[config.mk]
export PLATFORM = ihp-sg13g2
export DESIGN_NAME = spi_slave_bus_req
export DESIGN_NICKNAME = d
export VERILOG_FILES = /design/src/rtl/spi_slave_pkg.sv /design/src/rtl/spi_slave_edge_det.sv /design/src/rtl/spi_slave_bus_req.sv
export SDC_FILE = /design/constraint.sdc
export NUM_CORES = 1
export LEC_CHECK = 0
export BUFFER_PORTS_ARGS = -buffer_cell sg13g2_buf_4
export CORE_ASPECT_RATIO = 0.9
export CORE_UTILIZATION = 30
export CTS_CLUSTER_SIZE = 8
export DETAILED_ROUTE_END_ITERATION = 16
export PLACE_DENSITY = 0.52
export SLEW_MARGIN = 20
export SYNTH_ARGS = -nofsm -noshare
export SYNTH_HDL_FRONTEND = slang
export SYNTH_SLANG_ARGS = --single-unit
[constraint.sdc]
create_clock -name sys_clk -period 5 [get_ports sys_clk]
set_clock_uncertainty 0.2 [all_clocks]
set_input_delay 1.25 -clock sys_clk [delete_from_list [all_inputs] [get_ports sys_clk]]
set_output_delay 1.25 -clock sys_clk [all_outputs]
set_load 0.01 [all_outputs]
[src/rtl/spi_slave_pkg.sv]
// Shared types and constants for the SPI-slave bus-request bridge.
// The optional error tracking is enabled by defining SPI_SLAVE_REQ_ERR_EN.
package spi_slave_pkg;

    localparam int ADDR_W             = 32;
    localparam int DATA_W             = 32;
    localparam int DEFAULT_WORD_BYTES = 4;

    localparam logic [7:0] ERR_CNT_MAX = 8'hFF;

    typedef enum logic [2:0] {
        ST_IDLE,
        ST_WDATA,
        ST_REQ,
        ST_RESP,
        ST_PUSH
    } state_t;

endpackage

[src/rtl/spi_slave_edge_det.sv]
// Rising-edge detector: registers the previous level and flags a 0->1 step
// in the same cycle the new level arrives.
module spi_slave_edge_det (
    input  logic sys_clk,
    input  logic rst,
    input  logic level,
    output logic rise
);

    logic level_q;

    // NOTE: flops use non-blocking assignments so every register samples the
    // pre-edge value of every other register, independent of block order.
    always_ff @(posedge sys_clk or posedge rst) begin
        if (rst) begin
            level_q <= 1'b0;
        end else begin
            level_q <= level;
        end
    end

    assign rise = level & ~level_q;

endmodule

[src/rtl/spi_slave_bus_req.sv]
// Turns an SPI-side transfer (start address + data streams) into word-wise bus
// requests with auto-increment; error tracking is built when SPI_SLAVE_REQ_ERR_EN is defined.
module spi_slave_bus_req
    import spi_slave_pkg::*;
#(
    parameter int WORD_BYTES = DEFAULT_WORD_BYTES
) (
    input  logic              sys_clk,
    input  logic              rst,
    input  logic              cs_sync,
    input  logic [ADDR_W-1:0] address_sync,
    input  logic              address_valid_sync,
    input  logic              rd_wr_sync,
    input  logic [DATA_W-1:0] rx_data,
    input  logic              rx_valid,
    output logic              rx_ready,
    output logic [DATA_W-1:0] tx_data,
    output logic              tx_valid,
    input  logic              tx_ready,
    output logic              req_valid,
    input  logic              req_ready,
    output logic [ADDR_W-1:0] req_addr,
    output logic              req_we,
    output logic [DATA_W-1:0] req_wdata,
    input  logic              rsp_valid,
    input  logic [DATA_W-1:0] rsp_rdata,
    input  logic              rsp_err,
    output logic              busy,
    output logic              err_flag,
    output logic [7:0]        err_cnt
);

    localparam logic [ADDR_W-1:0] ADDR_INC = ADDR_W'(WORD_BYTES);

    state_t state;
    logic   abort;
    logic   start_rise;
    logic   start;

    spi_slave_edge_det u_edge_det (
        .sys_clk (sys_clk),
        .rst     (rst),
        .level   (address_valid_sync),
        .rise    (start_rise)
    );

    assign start = start_rise & ~cs_sync;

    // req_addr doubles as the running word address; it wraps modulo 2^32.
    always_ff @(posedge sys_clk or posedge rst) begin
        if (rst) begin
            state     <= ST_IDLE;
            abort     <= 1'b0;
            busy      <= 1'b0;
            req_valid <= 1'b0;
            req_addr  <= '0;
            req_we    <= 1'b0;
            req_wdata <= '0;
            rx_ready  <= 1'b0;
            tx_valid  <= 1'b0;
            tx_data   <= '0;
        end else begin
            case (state)
                ST_IDLE: begin
                    if (start) begin
                        req_addr <= address_sync;
                        req_we   <= ~rd_wr_sync;
                        abort    <= 1'b0;
                        busy     <= 1'b1;
                        if (rd_wr_sync) begin
                            req_valid <= 1'b1;
                            state     <= ST_REQ;
                        end else begin
                            rx_ready <= 1'b1;
                            state    <= ST_WDATA;
                        end
                    end
                end
                ST_WDATA: begin
                    if (cs_sync) begin
                        rx_ready <= 1'b0;
                        busy     <= 1'b0;
                        state    <= ST_IDLE;
                    end else if (rx_valid) begin
                        req_wdata <= rx_data;
                        rx_ready  <= 1'b0;
                        req_valid <= 1'b1;
                        state     <= ST_REQ;
                    end
                end
                ST_REQ: begin
                    if (cs_sync) abort <= 1'b1;
                    if (req_ready) begin
                        req_valid <= 1'b0;
                        state     <= ST_RESP;
                    end
                end
                ST_RESP: begin
                    if (cs_sync) abort <= 1'b1;
                    if (rsp_valid) begin
                        req_addr <= req_addr + ADDR_INC;
                        // A deselect seen during the bus cycle ends the transfer once the response lands.
                        if (abort || cs_sync) begin
                            busy  <= 1'b0;
                            state <= ST_IDLE;
                        end else if (req_we) begin
                            rx_ready <= 1'b1;
                            state    <= ST_WDATA;
                        end else begin
                            tx_data  <= rsp_rdata;
                            tx_valid <= 1'b1;
                            state    <= ST_PUSH;
                        end
                    end
                end
                ST_PUSH: begin
                    if (cs_sync) begin
                        tx_valid <= 1'b0;
                        busy     <= 1'b0;
                        state    <= ST_IDLE;
                    end else if (tx_ready) begin
                        tx_valid  <= 1'b0;
                        req_valid <= 1'b1;
                        state     <= ST_REQ;
                    end
                end
                default: begin
                    busy      <= 1'b0;
                    req_valid <= 1'b0;
                    rx_ready  <= 1'b0;
                    tx_valid  <= 1'b0;
                    state     <= ST_IDLE;
                end
            endcase
        end
    end

`ifdef SPI_SLAVE_REQ_ERR_EN
    always_ff @(posedge sys_clk or posedge rst) begin
        if (rst) begin
            err_flag <= 1'b0;
            err_cnt  <= '0;
        end else if (state == ST_IDLE && start) begin
            err_flag <= 1'b0;
            err_cnt  <= '0;
        end else if (state == ST_RESP && rsp_valid && rsp_err) begin
            err_flag <= 1'b1;
            if (err_cnt != ERR_CNT_MAX) err_cnt <= err_cnt + 8'd1;
        end
    end
`else
    logic unused_rsp_err;
    assign unused_rsp_err = rsp_err;
    assign err_flag       = 1'b0;
    assign err_cnt        = '0;
`endif

endmodule

# After elaboration in Yosys (flattened, before gate mapping)
# Cells that the tools add are included.
op_classes:
  n_bitwise: 11
  eq_ne: 21
  n_mux: 44
  addsub: 1
  n_reduce_logical: 18
op_table:
  columns: ["operator", "count"]
  rows:
  - ["32-bit two-way mux", 2]
  - ["32-bit one-hot mux with 2 select lines", 1]
  - ["32-bit by 3-bit adder with 32-bit output, second input constant", 1]
  - ["3-bit two-way mux", 9]
  - ["2-bit != test, second input constant", 13]
  - ["1-bit two-way mux", 25]
  - ["3-bit one-hot mux with 5 select lines", 1]
  - ["5-bit AND reduction", 3]
  - ["1-bit NOT", 9]
  - ["3-bit AND reduction", 3]
  - ["1-bit one-hot mux with 4 select lines", 2]
  - ["8-bit AND reduction", 1]
  - ["7-bit AND reduction", 1]
  - ["3-bit by 2-bit == test with 1-bit output, second input constant", 2]
  - ["3-bit != test, second input constant", 2]
  - ["2-bit OR reduction", 3]
  - ["1-bit one-hot mux with 5 select lines", 1]
  - ["2-bit by 1-bit != test with 1-bit output, second input constant", 2]
  - ["4-bit AND reduction", 1]
  - ["2-bit nonzero test", 2]
  - ["3-bit by 1-bit == test with 1-bit output, second input constant", 1]
  - ["3-bit == test, second input constant", 1]
  - ["3-bit zero test", 1]
  - ["1-bit one-hot mux with 3 select lines", 1]
  - ["6 further kinds", 7]
word_totals:
  elab_cells: 106
  out_inout_bits: 110
  inputBits: 106
  regBits: 106

# Longest topological paths before layout
# Gate-level depths: netlist of run 1.
logic_depth:
  ltp_word: 5
  depth_mapped: 9
  depth_no_buf: 5

# Cells and area by module
# Synthesis of run 1 repeated with hierarchy kept, for this count alone.
hier_totals:
  hier_cells: 497
  hier_area_um2: 9505.0
by_module_without_submodules:
  columns: ["mod", "area_each_um2", "seq_area_each_um2", "n_inst", "cells_each"]
  rows:
  - ["spi_slave_bus_req", 9437.8, 5143.8, 1, 494]
  - ["spi_slave_edge_det", 67.1, 49.0, 1, 3]

# Worst setup path after synthesis of run 1
# No wires, ideal clock.
synth_timing:
  kind: "input to register"
  start: "input cs_sync"
  end: "register req_addr[20]"
  required_ps: 4662
  slack_ps: 2586
  t_arrival_ps: 2075
  n_path_buf: 4
  path_stages: 9
  setup_ps: 138
  path_cell_list: "buf_2 > nor3_1 > nand3_1 > buf_2 > nand2_1 > buf_4 > buf_4 > nor2_1 > nor4_1"
synth_via:
  elab_chain_cells: 4
synth_lines:
  columns: ["item", "line", "text"]
  rows:
  - ["start: declaration", "spi_slave_bus_req.sv:10", "input logic cs_sync,"]
  - ["1-bit NOT (no source line)", null, null]
  - ["1-bit bitwise AND", "spi_slave_bus_req.sv:47", "assign start = start_rise & ~cs_sync;"]
  - ["2-bit != test (no source line)", null, null]
  - ["3-bit AND reduction (no source line)", null, null]
  - ["end signal: assignment", "spi_slave_bus_req.sv:66", "req_addr <= address_sync;"]
  - ["end signal: assignment", "spi_slave_bus_req.sv:101", "req_addr <= req_addr + ADDR_INC;"]
  - ["end: declaration", "spi_slave_bus_req.sv:22", "output logic [ADDR_W-1:0] req_addr,"]
# Every way passes these cells.
# A chain may end at the register's enable or synchronous reset.

# Final worst setup path of run 1
layout_timing:
  start: "input address_valid_sync"
  end: "register req_addr[31]"
layout_via:
  elab_chain_cells: 4
layout_lines:
  columns: ["item", "line", "text"]
  rows:
  - ["start: declaration", "spi_slave_bus_req.sv:12", "input logic address_valid_sync,"]
  - ["1-bit bitwise AND", "spi_slave_edge_det.sv:22", "assign rise = level & ~level_q;"]
  - ["1-bit bitwise AND", "spi_slave_bus_req.sv:47", null]
  - ["2-bit != test (no source line)", null, null]
  - ["3-bit AND reduction (no source line)", null, null]
# Every way passes these cells.

==> results of run 1 <==
[synth_stat cells (all sizes together)]
library cell	number
a21o	7
a21oi	37
a221oi	9
a22oi	7
and2	3
and3	6
and4	6
buf	54
dfrbpq	106
inv	17
mux2	66
nand2	26
nand2b	8
nand3	26
nand3b	6
nand4	18
nor2	26
nor2b	3
nor3	16
nor4	9
o21ai	41
or2	7
or4	4
tielo	1
[critical path: stages]
cell,delay (ps)
buf_4,70
nor2b_1,210
nand3_1,150
nand2_1,160
buf_1,190
buf_1,180
buf_1,190
nand3b_1,120
a221oi_1,130
[worst paths after layout]
kind	from	to	slack (ps)
max in group asynchronous	rst	tx_data[5]	2500
worst max-delay path	address_valid_sync	req_addr[31]	2310
min in group asynchronous	rst	req_wdata[18]	1090
worst min-delay path	req_addr[0]	req_addr[0]	110
worst max register to register	state[1]	req_addr[31]	2910
worst min register to register	req_addr[0]	req_addr[0]	110
[routing by layer]
layer	part of all wire	wire, um
Metal5	0.0012	29
Metal4	0.019	454
Metal3	0.47	11300
Metal2	0.51	12500
[cell families (layout without fill, tap and decap cells)]
logic type / Yosys count / count (layout)
DFF: 106 / 106
muxes: 66 / 66
and+or+nand+nor: 164 / 164
buffers and inverters: 71 / 297
other: 1 / 9
AOI/OAI and AO/OA: 101 / 101
[power by group]
| part | switching [mW] | internal (mW) |
|---|---|---|
| registers | 0.185 | 1.61 |
| logic | 0.483 | 0.580 |
| clock network | 0.251 | 0.482 |
| total | 0.918 | 2.67 |
[area by class of cell]
| class | count | share of cell area |
|---|---|---|
| Multi-Input combinational cell | 331 | 0.287 |
| Timing Repair Buffer | 257 | 0.252 |
| Clock inverter | 6 | 0.00246 |
| Sequential cell | 106 | 0.390 |
| Clock buffer | 17 | 0.0563 |
| Tie cell | 9 | 0.00491 |
| Inverter | 17 | 0.00696 |
[sequential cells by signal, summed over array words and instances (netlist names)]
signal	count
abort	1
busy	1
req_addr	32
req_valid	1
req_wdata	32
req_we	1
rx_ready	1
state	3
tx_data	32
tx_valid	1
u_edge_det.level_q	1
==> out/results.ini, run 1 <==
[outcome]
outcome=complete, but fails checks
violations=fanout limit

[logic_synthesis]
seq_area_frac_synth=0.541
synth.cell_area_sq_mm=0.00960
syn_inst=509
synth_xor_area_frac=0
synth_comb_area_leader=simple AND/OR/NAND/NOR gates
synth_top_area_cell=dfrbpq_1
synth_area_leaders=dfrbpq_1 54%, mux2_1 12%, o21ai_1 3.9%
ys_ff_latch=106
syn_area_per_cell_sq_um=18.9
synth.distinct_cells=29
synthMuxAreaShare=0.125
yosys.area_share.simple=0.168
yosysWarnings=1
synth_compound_area_frac=0.104
synth_top_area_frac=0.541

[place]
routabilityCongestion=0.556
dpl_worst_slack_ps=2020
io_buffers=205
dp_hpwl_um=19800
placed_area_sq_mm=0.0125
placedCellCount=720

[final_layout]
final_util=0.425
final_common_cell=buf_4
multi_input_area_sq_mm=0.00381
final_layout_size_suffix_gt1_frac=0.310
instances_no_fill=743
fill_cells=1875
fin_area_sq_mm=0.0133
areaGrowthSynthToFinish_pct=38.5
insertedDiodeCount=0
fin_nets=845
seq_area_sq_mm=0.00519
layout.cells.most_common_list=205 x buf_4, 106 x dfrbpq_1, 66 x mux2_1

[sta]
rsz0062_at_grt=no
drv_slew=0
relSlewSlack=0.826
tightest_slew_ps=436
holdWs_ps=106
setup_tns_ps=0
fmax_mhz=372
hold_viol_final=0
min_period_ps=2690
fin_crit_sh=0.538
finalSetupViolations=0
drv_fanout=1
setup_slack_ps=2310

[drt]
via_per_inst=6.19
wl_per_cell_um=32.7
drt_pass1_iterations=4
drt_iter0_markers=181
final_antenna_net_count=0
wl_um=24300
via_count=4597
drc=0

[floorplan]
core.rowCount=44
start_util=0.307
die_area_sq_mm=0.0458
io_pins=216
taps=0
die_w_um=224
die_height_um=205
coreArea_sq_mm=0.0313

[clock_tree]
htreeDepth=4
cts.path.max_buffers=2
cts_resized=0
cts-hold-fix-buffers=0
cts-root-buf=buf_8
post_cts.repair.setup_buffers=0
insertion_delay_ps=300
cts_tree=built
numCtsBuffers=17
clk_pin_slew_ps=30
cts.sinks=106

[global_routing]
gr-usage-all-layers=0.0701
gr-max-usage-layer=Metal2
grt_pass1_wl_um=36400
overflow=0
grt_use_metal4=0.000193
grt_pass1_vias=4870
antenna_found_initial=0
grtUsagemetal2=0.167
grt_use_metal3=0.118
grt_start_max_net_pins=17

[power_and_ir_drop]
p_total_mw=3.59
peakVddDrop_v=0.00497
power_density_mw_per_mm2=270
p_leak_nw=1230

[worst_setup_path]
rr_worst_depth=7
worstPathRequired_ps=4960
worstPathMaxFanout=8
crit_path_end_kind=register
cp-start-kind=primary input
path_class=in -> reg
critPathArrivalTime_ps=2650

[worst_hold_path]
min_path_cells=2
hp-class=reg -> reg

[run]
max-cap-violations=0

Power figures use the tool's default switching activity.
==> run 2, diff against run 1 <==
- PLACE_DENSITY: 0.52 -> 0.54
- clock period: 5 -> 2.43 ns (I/O delays scaled with it)
==> out/results.ini, run 2 (synthesis gave the netlist of run 1 again) <==
[clock_tree]
post_cts.repair.setup_buffers=0  ; unchanged
numCtsBuffers=17  ; unchanged
clk_pin_slew_ps=30  ; about the same
cts-root-buf=buf_8
cts.sinks=106  ; unchanged
cts-hold-fix-buffers=0  ; unchanged
cts_tree=built
cts.path.max_buffers=2  ; unchanged
insertion_delay_ps=300  ; about the same
htreeDepth=4  ; unchanged
cts_resized=0  ; unchanged

[floorplan]
die_height_um=205  ; unchanged
start_util=0.307  ; unchanged
taps=0  ; unchanged
io_pins=216  ; unchanged
die_w_um=224  ; unchanged
coreArea_sq_mm=0.0313  ; unchanged
core.rowCount=44  ; unchanged
die_area_sq_mm=0.0458  ; unchanged

[worst_setup_path]
worstPathMaxFanout=8  ; unchanged
slowest_stage=or4_1
max_stage_delay_ps=360  ; +150 ps
worstPathRequired_ps=2390  ; -2570 ps
cp_cell_sequence=nand3_1 -> or4_1 -> nor3_1 -> mux2_1 -> a221oi_1
crit_path_end_kind=register
path_class=reg -> reg
critPathArrivalTime_ps=1790  ; -860 ps
r2r_setup_slack_ps=600  ; -2310 ps
cp-start-kind=register

[final_layout]
final_common_cell=buf_4
largestRegisters=req_addr (32), req_wdata (32), tx_data (32)
insertedDiodeCount=0  ; unchanged
final_layout_size_suffix_gt1_frac=0.316  ; +0.00651
final_util=0.428  ; +0.00278
fin_area_sq_mm=0.0134  ; +0.65%
fin_nets=855  ; +1.2%
layout.cells.most_common_list=205 x buf_4, 106 x dfrbpq_1, 66 x mux2_1
areaGrowthSynthToFinish_pct=39.4

[sta]
drv_slew=0  ; unchanged
fin_crit_sh=0.753
rsz0062_at_grt=no
fmax_mhz=547
setup_tns_ps=0  ; unchanged
min_period_ps=1830
relSlewSlack=0.830  ; +0.00344
holdWs_ps=107  ; +0.945 ps
finalSetupViolations=0  ; unchanged
hold_viol_final=0  ; unchanged
drv_fanout=1  ; unchanged
tightest_slew_ps=427  ; -8.62 ps

[power_and_ir_drop]
swShare=0.258  ; +0.00222
peakVddDrop_v=0.0107  ; +120%
pwr-share-seq=0.496  ; -0.003
internal-power_mw=5.50  ; +110%
clock_power_share=0.206  ; about the same
power_density_mw_per_mm2=554  ; +110%
p_comb_frac=0.298  ; +0.002
p_leak_nw=1230  ; about the same
p_switching_mw=1.91  ; +110%

[worst_hold_path]
hp-class=reg -> reg

[drt]
wl_metal2_um=12600  ; +1.1%
via_count=4626  ; +0.63%
wl_um=24500  ; +1.1%
drc=0  ; unchanged
route.metal4.wl_um=351  ; -23%
via_per_inst=6.14  ; -0.71%
drt_iter0_markers=222  ; +23%
drt_pass1_iterations=4  ; unchanged
final_antenna_net_count=0  ; unchanged
wl_per_cell_um=32.6  ; -0.22%
wl_metal3_um=11600  ; +2.3%

[place]
routabilityCongestion=0.565  ; +1.5%
io_buffers=205  ; unchanged
dp_hpwl_um=19900  ; +0.48%
placed_area_sq_mm=0.0126  ; +0.70%

[global_routing]
grt_pass1_vias=4955  ; +1.7%
gr-usage-all-layers=0.0714  ; +0.00135
grt_use_metal4=0.000387  ; +0.000193
grt_pass1_wl_um=36900  ; +1.6%
antenna_found_initial=0  ; unchanged
grt_use_metal3=0.120  ; +0.00214
gr-max-usage-layer=Metal2
overflow=0  ; unchanged
grtUsagemetal2=0.170  ; +0.00319
grt_start_max_net_pins=17  ; unchanged

[outcome]
outcome=complete, but fails checks
violations=fanout limit

[run]
max-cap-violations=0  ; unchanged

-- run 2: cell count changes in the layout (fill, tap and decap cells not counted) --
cell and delta:
inv_2 +1, inv_1 -1, buf_2 +7, buf_1 +3
-- run 2: worst paths after layout --
path | startpoint | endpoint | cells past startpoint
worst max register to register | req_addr[2] | req_addr[23] | 5
worst min register to register | req_addr[0] | req_addr[0] | 2
worst min-delay path | req_addr[0] | req_addr[0] | 2
worst max-delay path | req_addr[2] | req_addr[23] | 5
max in group asynchronous | rst | tx_data[6] | 4
min in group asynchronous | rst | req_wdata[19] | 2
-- run 2: layout make-up --
type | instances | area (sq um)
multi-input cells | 331 | 3810
clock buffers | 17 | 749
inverters | 17 | 94.3
repair buffers | 267 | 3440
fillers | 1871 | 17900
tie cells | 9 | 65.3
clock inverters | 6 | 32.7
flip-flops and latches | 106 | 5190
-- run 2: metal layers --
metal   share of wire  vias to the layer above
Metal5       0.000041                        -
Metal4          0.014                        2
Metal3           0.47                       73
Metal2           0.51                     2176
Metal1              -                     2375
-- run 2: power groups by stage --
| stage | clock network, mW | logic, mW | registers [mW] |
|---|---|---|---|
| floorplan | 0 | 0.991 | 3.71 |
| global placement | 0 | 2.22 | 3.69 |
| detailed placement | 0 | 2.21 | 3.71 |
| CTS | 1.57 | 2.23 | 3.69 |
| global route | 1.63 | 2.41 | 3.75 |
| finish | 1.53 | 2.21 | 3.68 |
-- run 2: worst max-delay path: cells and delay by family, from the launching register on --
family / cells / cell delay, ps
AND/OR/NAND/NOR: 3 / 900
flip-flops: 1 / 260
AO/OA/AOI/OAI: 1 / 110
multiplexers: 1 / 220
-- run 2: metrics by stage --
| stage | instances | power, mW | worst slack, ps |
|---|---|---|---|
| after global placement | 730 | 5.91 | 429 |
| after global routing | 753 | 7.79 | 449 |
| after CTS | 753 | 7.49 | 603 |
| after floorplan | 517 | 4.70 | 487 |
| final | 753 | 7.42 | 601 |
| after detailed placement | 730 | 5.92 | 410 |
==> run 3, diff against run 2 <==
- PLACE_DENSITY: 0.54 -> 0.52
- clock period: 2.43 -> 1.7 ns (I/O delays scaled with it)
==> out/results.ini, run 3 (synthesis gave the netlist of run 1 again) <==
[outcome]
outcome=complete, but fails checks
violations=fanout limit

[final_layout]
final_common_cell=buf_4
final_layout_size_suffix_gt1_frac=0.327  ; +0.0113
fin_area_sq_mm=0.0138  ; +3.1%
insertedDiodeCount=0  ; unchanged
areaGrowthSynthToFinish_pct=43.6
fin_nets=890  ; +4.1%
largestRegisters=req_addr (32), req_wdata (32), tx_data (32)
layout.cells.most_common_list=209 x buf_4, 105 x dfrbpq_1, 72 x buf_1
fill_cells=1845  ; -1.4%

[global_routing]
gr-usage-all-layers=0.0733  ; +0.00185
overflow=0  ; unchanged
grt_pass1_wl_um=37900  ; +2.6%
grt_pass1_vias=5065  ; +2.2%
grt_start_max_net_pins=17  ; unchanged
antenna_found_initial=0  ; unchanged

[clock_tree]
htreeDepth=4  ; unchanged
cts-root-buf=buf_8
insertion_delay_ps=300  ; about the same
cts.path.max_buffers=2  ; unchanged
cts.sinks=106  ; unchanged
clk_pin_slew_ps=30  ; about the same
cts_tree=built
numCtsBuffers=17  ; unchanged

[worst_setup_path]
crit_path_end_kind=register
worstPathMaxFanout=5  ; -3
critPathArrivalTime_ps=1540  ; -250 ps
path_class=reg -> reg
worstPathBufferInverterCount=0  ; unchanged
max_stage_delay_ps=280  ; -80 ps
cp_cell_sequence=nand4_1 -> or4_1 -> nor3_1 -> mux2_1 -> a221oi_1
cp_top_family=simple AND/OR/NAND/NOR gates
cp-start-kind=register
slowest_stage=or4_1
worstPathRequired_ps=1660  ; -730 ps

[floorplan]
die_w_um=224  ; unchanged
io_pins=216  ; unchanged
coreArea_sq_mm=0.0313  ; unchanged
core.rowCount=44  ; unchanged
taps=0  ; unchanged
die_area_sq_mm=0.0458  ; unchanged
die_height_um=205  ; unchanged
start_util=0.307  ; unchanged

[drt]
final_antenna_net_count=0  ; unchanged
drt_pass1_iterations=4  ; unchanged
wl_metal3_um=11700  ; +1.5%
drt_iter0_markers=175  ; -21%
wl_metal2_um=13200  ; +4.8%
wl_um=25300  ; +3.2%
via_per_inst=5.98  ; -2.6%
drc=0  ; unchanged
route.metal4.wl_um=341  ; -2.8%
via_count=4713  ; +1.9%
wl_per_cell_um=32.1  ; -1.4%

[sta]
drv_slew=0  ; unchanged
min_period_ps=1580  ; -245 ps
drv_fanout=1  ; unchanged
hold_viol_final=0  ; unchanged
fin_crit_sh=0.932  ; +0.179
finalSetupViolations=0  ; unchanged
tightest_slew_ps=241  ; -186 ps
fmax_mhz=631  ; +15%
setup_tns_ps=0  ; unchanged
rsz0062_at_grt=no
relSlewSlack=0.904  ; +0.0742

[run]
max-cap-violations=0  ; unchanged

[power_and_ir_drop]
peakVddDrop_v=0.00775  ; -28%
p_leak_nw=1210  ; -1.6%
power_density_mw_per_mm2=782  ; +41%

[worst_hold_path]
hp-class=in -> reg

[place]
placed_area_sq_mm=0.0130  ; +3.1%
io_buffers=205  ; unchanged
dp_hpwl_um=20800  ; +4.5%
routabilityCongestion=0.550  ; -2.6%

## run 3: path summary, 6_finish.rpt
kind                                          from            endpoint  slack (ps)  cells after the start
min in group asynchronous                      rst       req_wdata[20]         140                      2
worst max-delay path                  req_addr[12]        req_addr[23]         120                      5
worst min-delay path            address_valid_sync  u_edge_det.level_q          30                      1
worst max register to register        req_addr[12]        req_addr[23]         120                      5
max in group asynchronous                      rst         tx_data[20]         710                      4
worst min register to register            tx_valid            tx_valid         110                      2
## run 3: area by class of cell
cell class / instances / area, sq um / area share
clock inverters: 6 / 32.7 / 0.00237
repair buffers: 302 / 3830 / 0.278
clock buffers: 17 / 749 / 0.0543
tie cells: 9 / 65.3 / 0.00473
flip-flops and latches: 106 / 5190 / 0.377
inverters: 17 / 98.0 / 0.00710
multi-input cells: 331 / 3820 / 0.277
## run 3: metrics by stage
stage	utilization	instances	power, mW	worst slack (ps)	hold slack (ps)
2_1_floorplan	-	517	6.72	111	89.5
3_3_place_gp	0.415	764	8.63	31.0	96.4
3_5_place_dp	0.415	764	8.66	-26.0	100
4_1_cts	0.440	787	10.9	86.6	4.76
5_1_grt	0.441	788	11.3	19.1	12.2
6_report	0.441	788	10.8	116	28.6
## run 3: repair_timing
action,in CTS,in global routing
setup buffers,0,1
setup endpoints to repair,0,6
resized for setup,0,2
hold buffers,0,0
## run 3: power by group
| group | internal, mW | switching, mW | total (mW) |
|---|---|---|---|
| clock | 1.42 | 0.752 | 2.17 |
| sequential | 4.73 | 0.487 | 5.21 |
| combinational | 1.85 | 1.55 | 3.41 |
## run 3: per-layer routing
layer | vias to the layer above | GRT usage | share of wire
Metal2 | 2196 | 0.179 | 0.52
Metal1 | 2453 | - | -
Metal4 | 3 | 0 | 0.013
Metal3 | 61 | 0.121 | 0.46
Metal5 | - | 0 | 0.00051
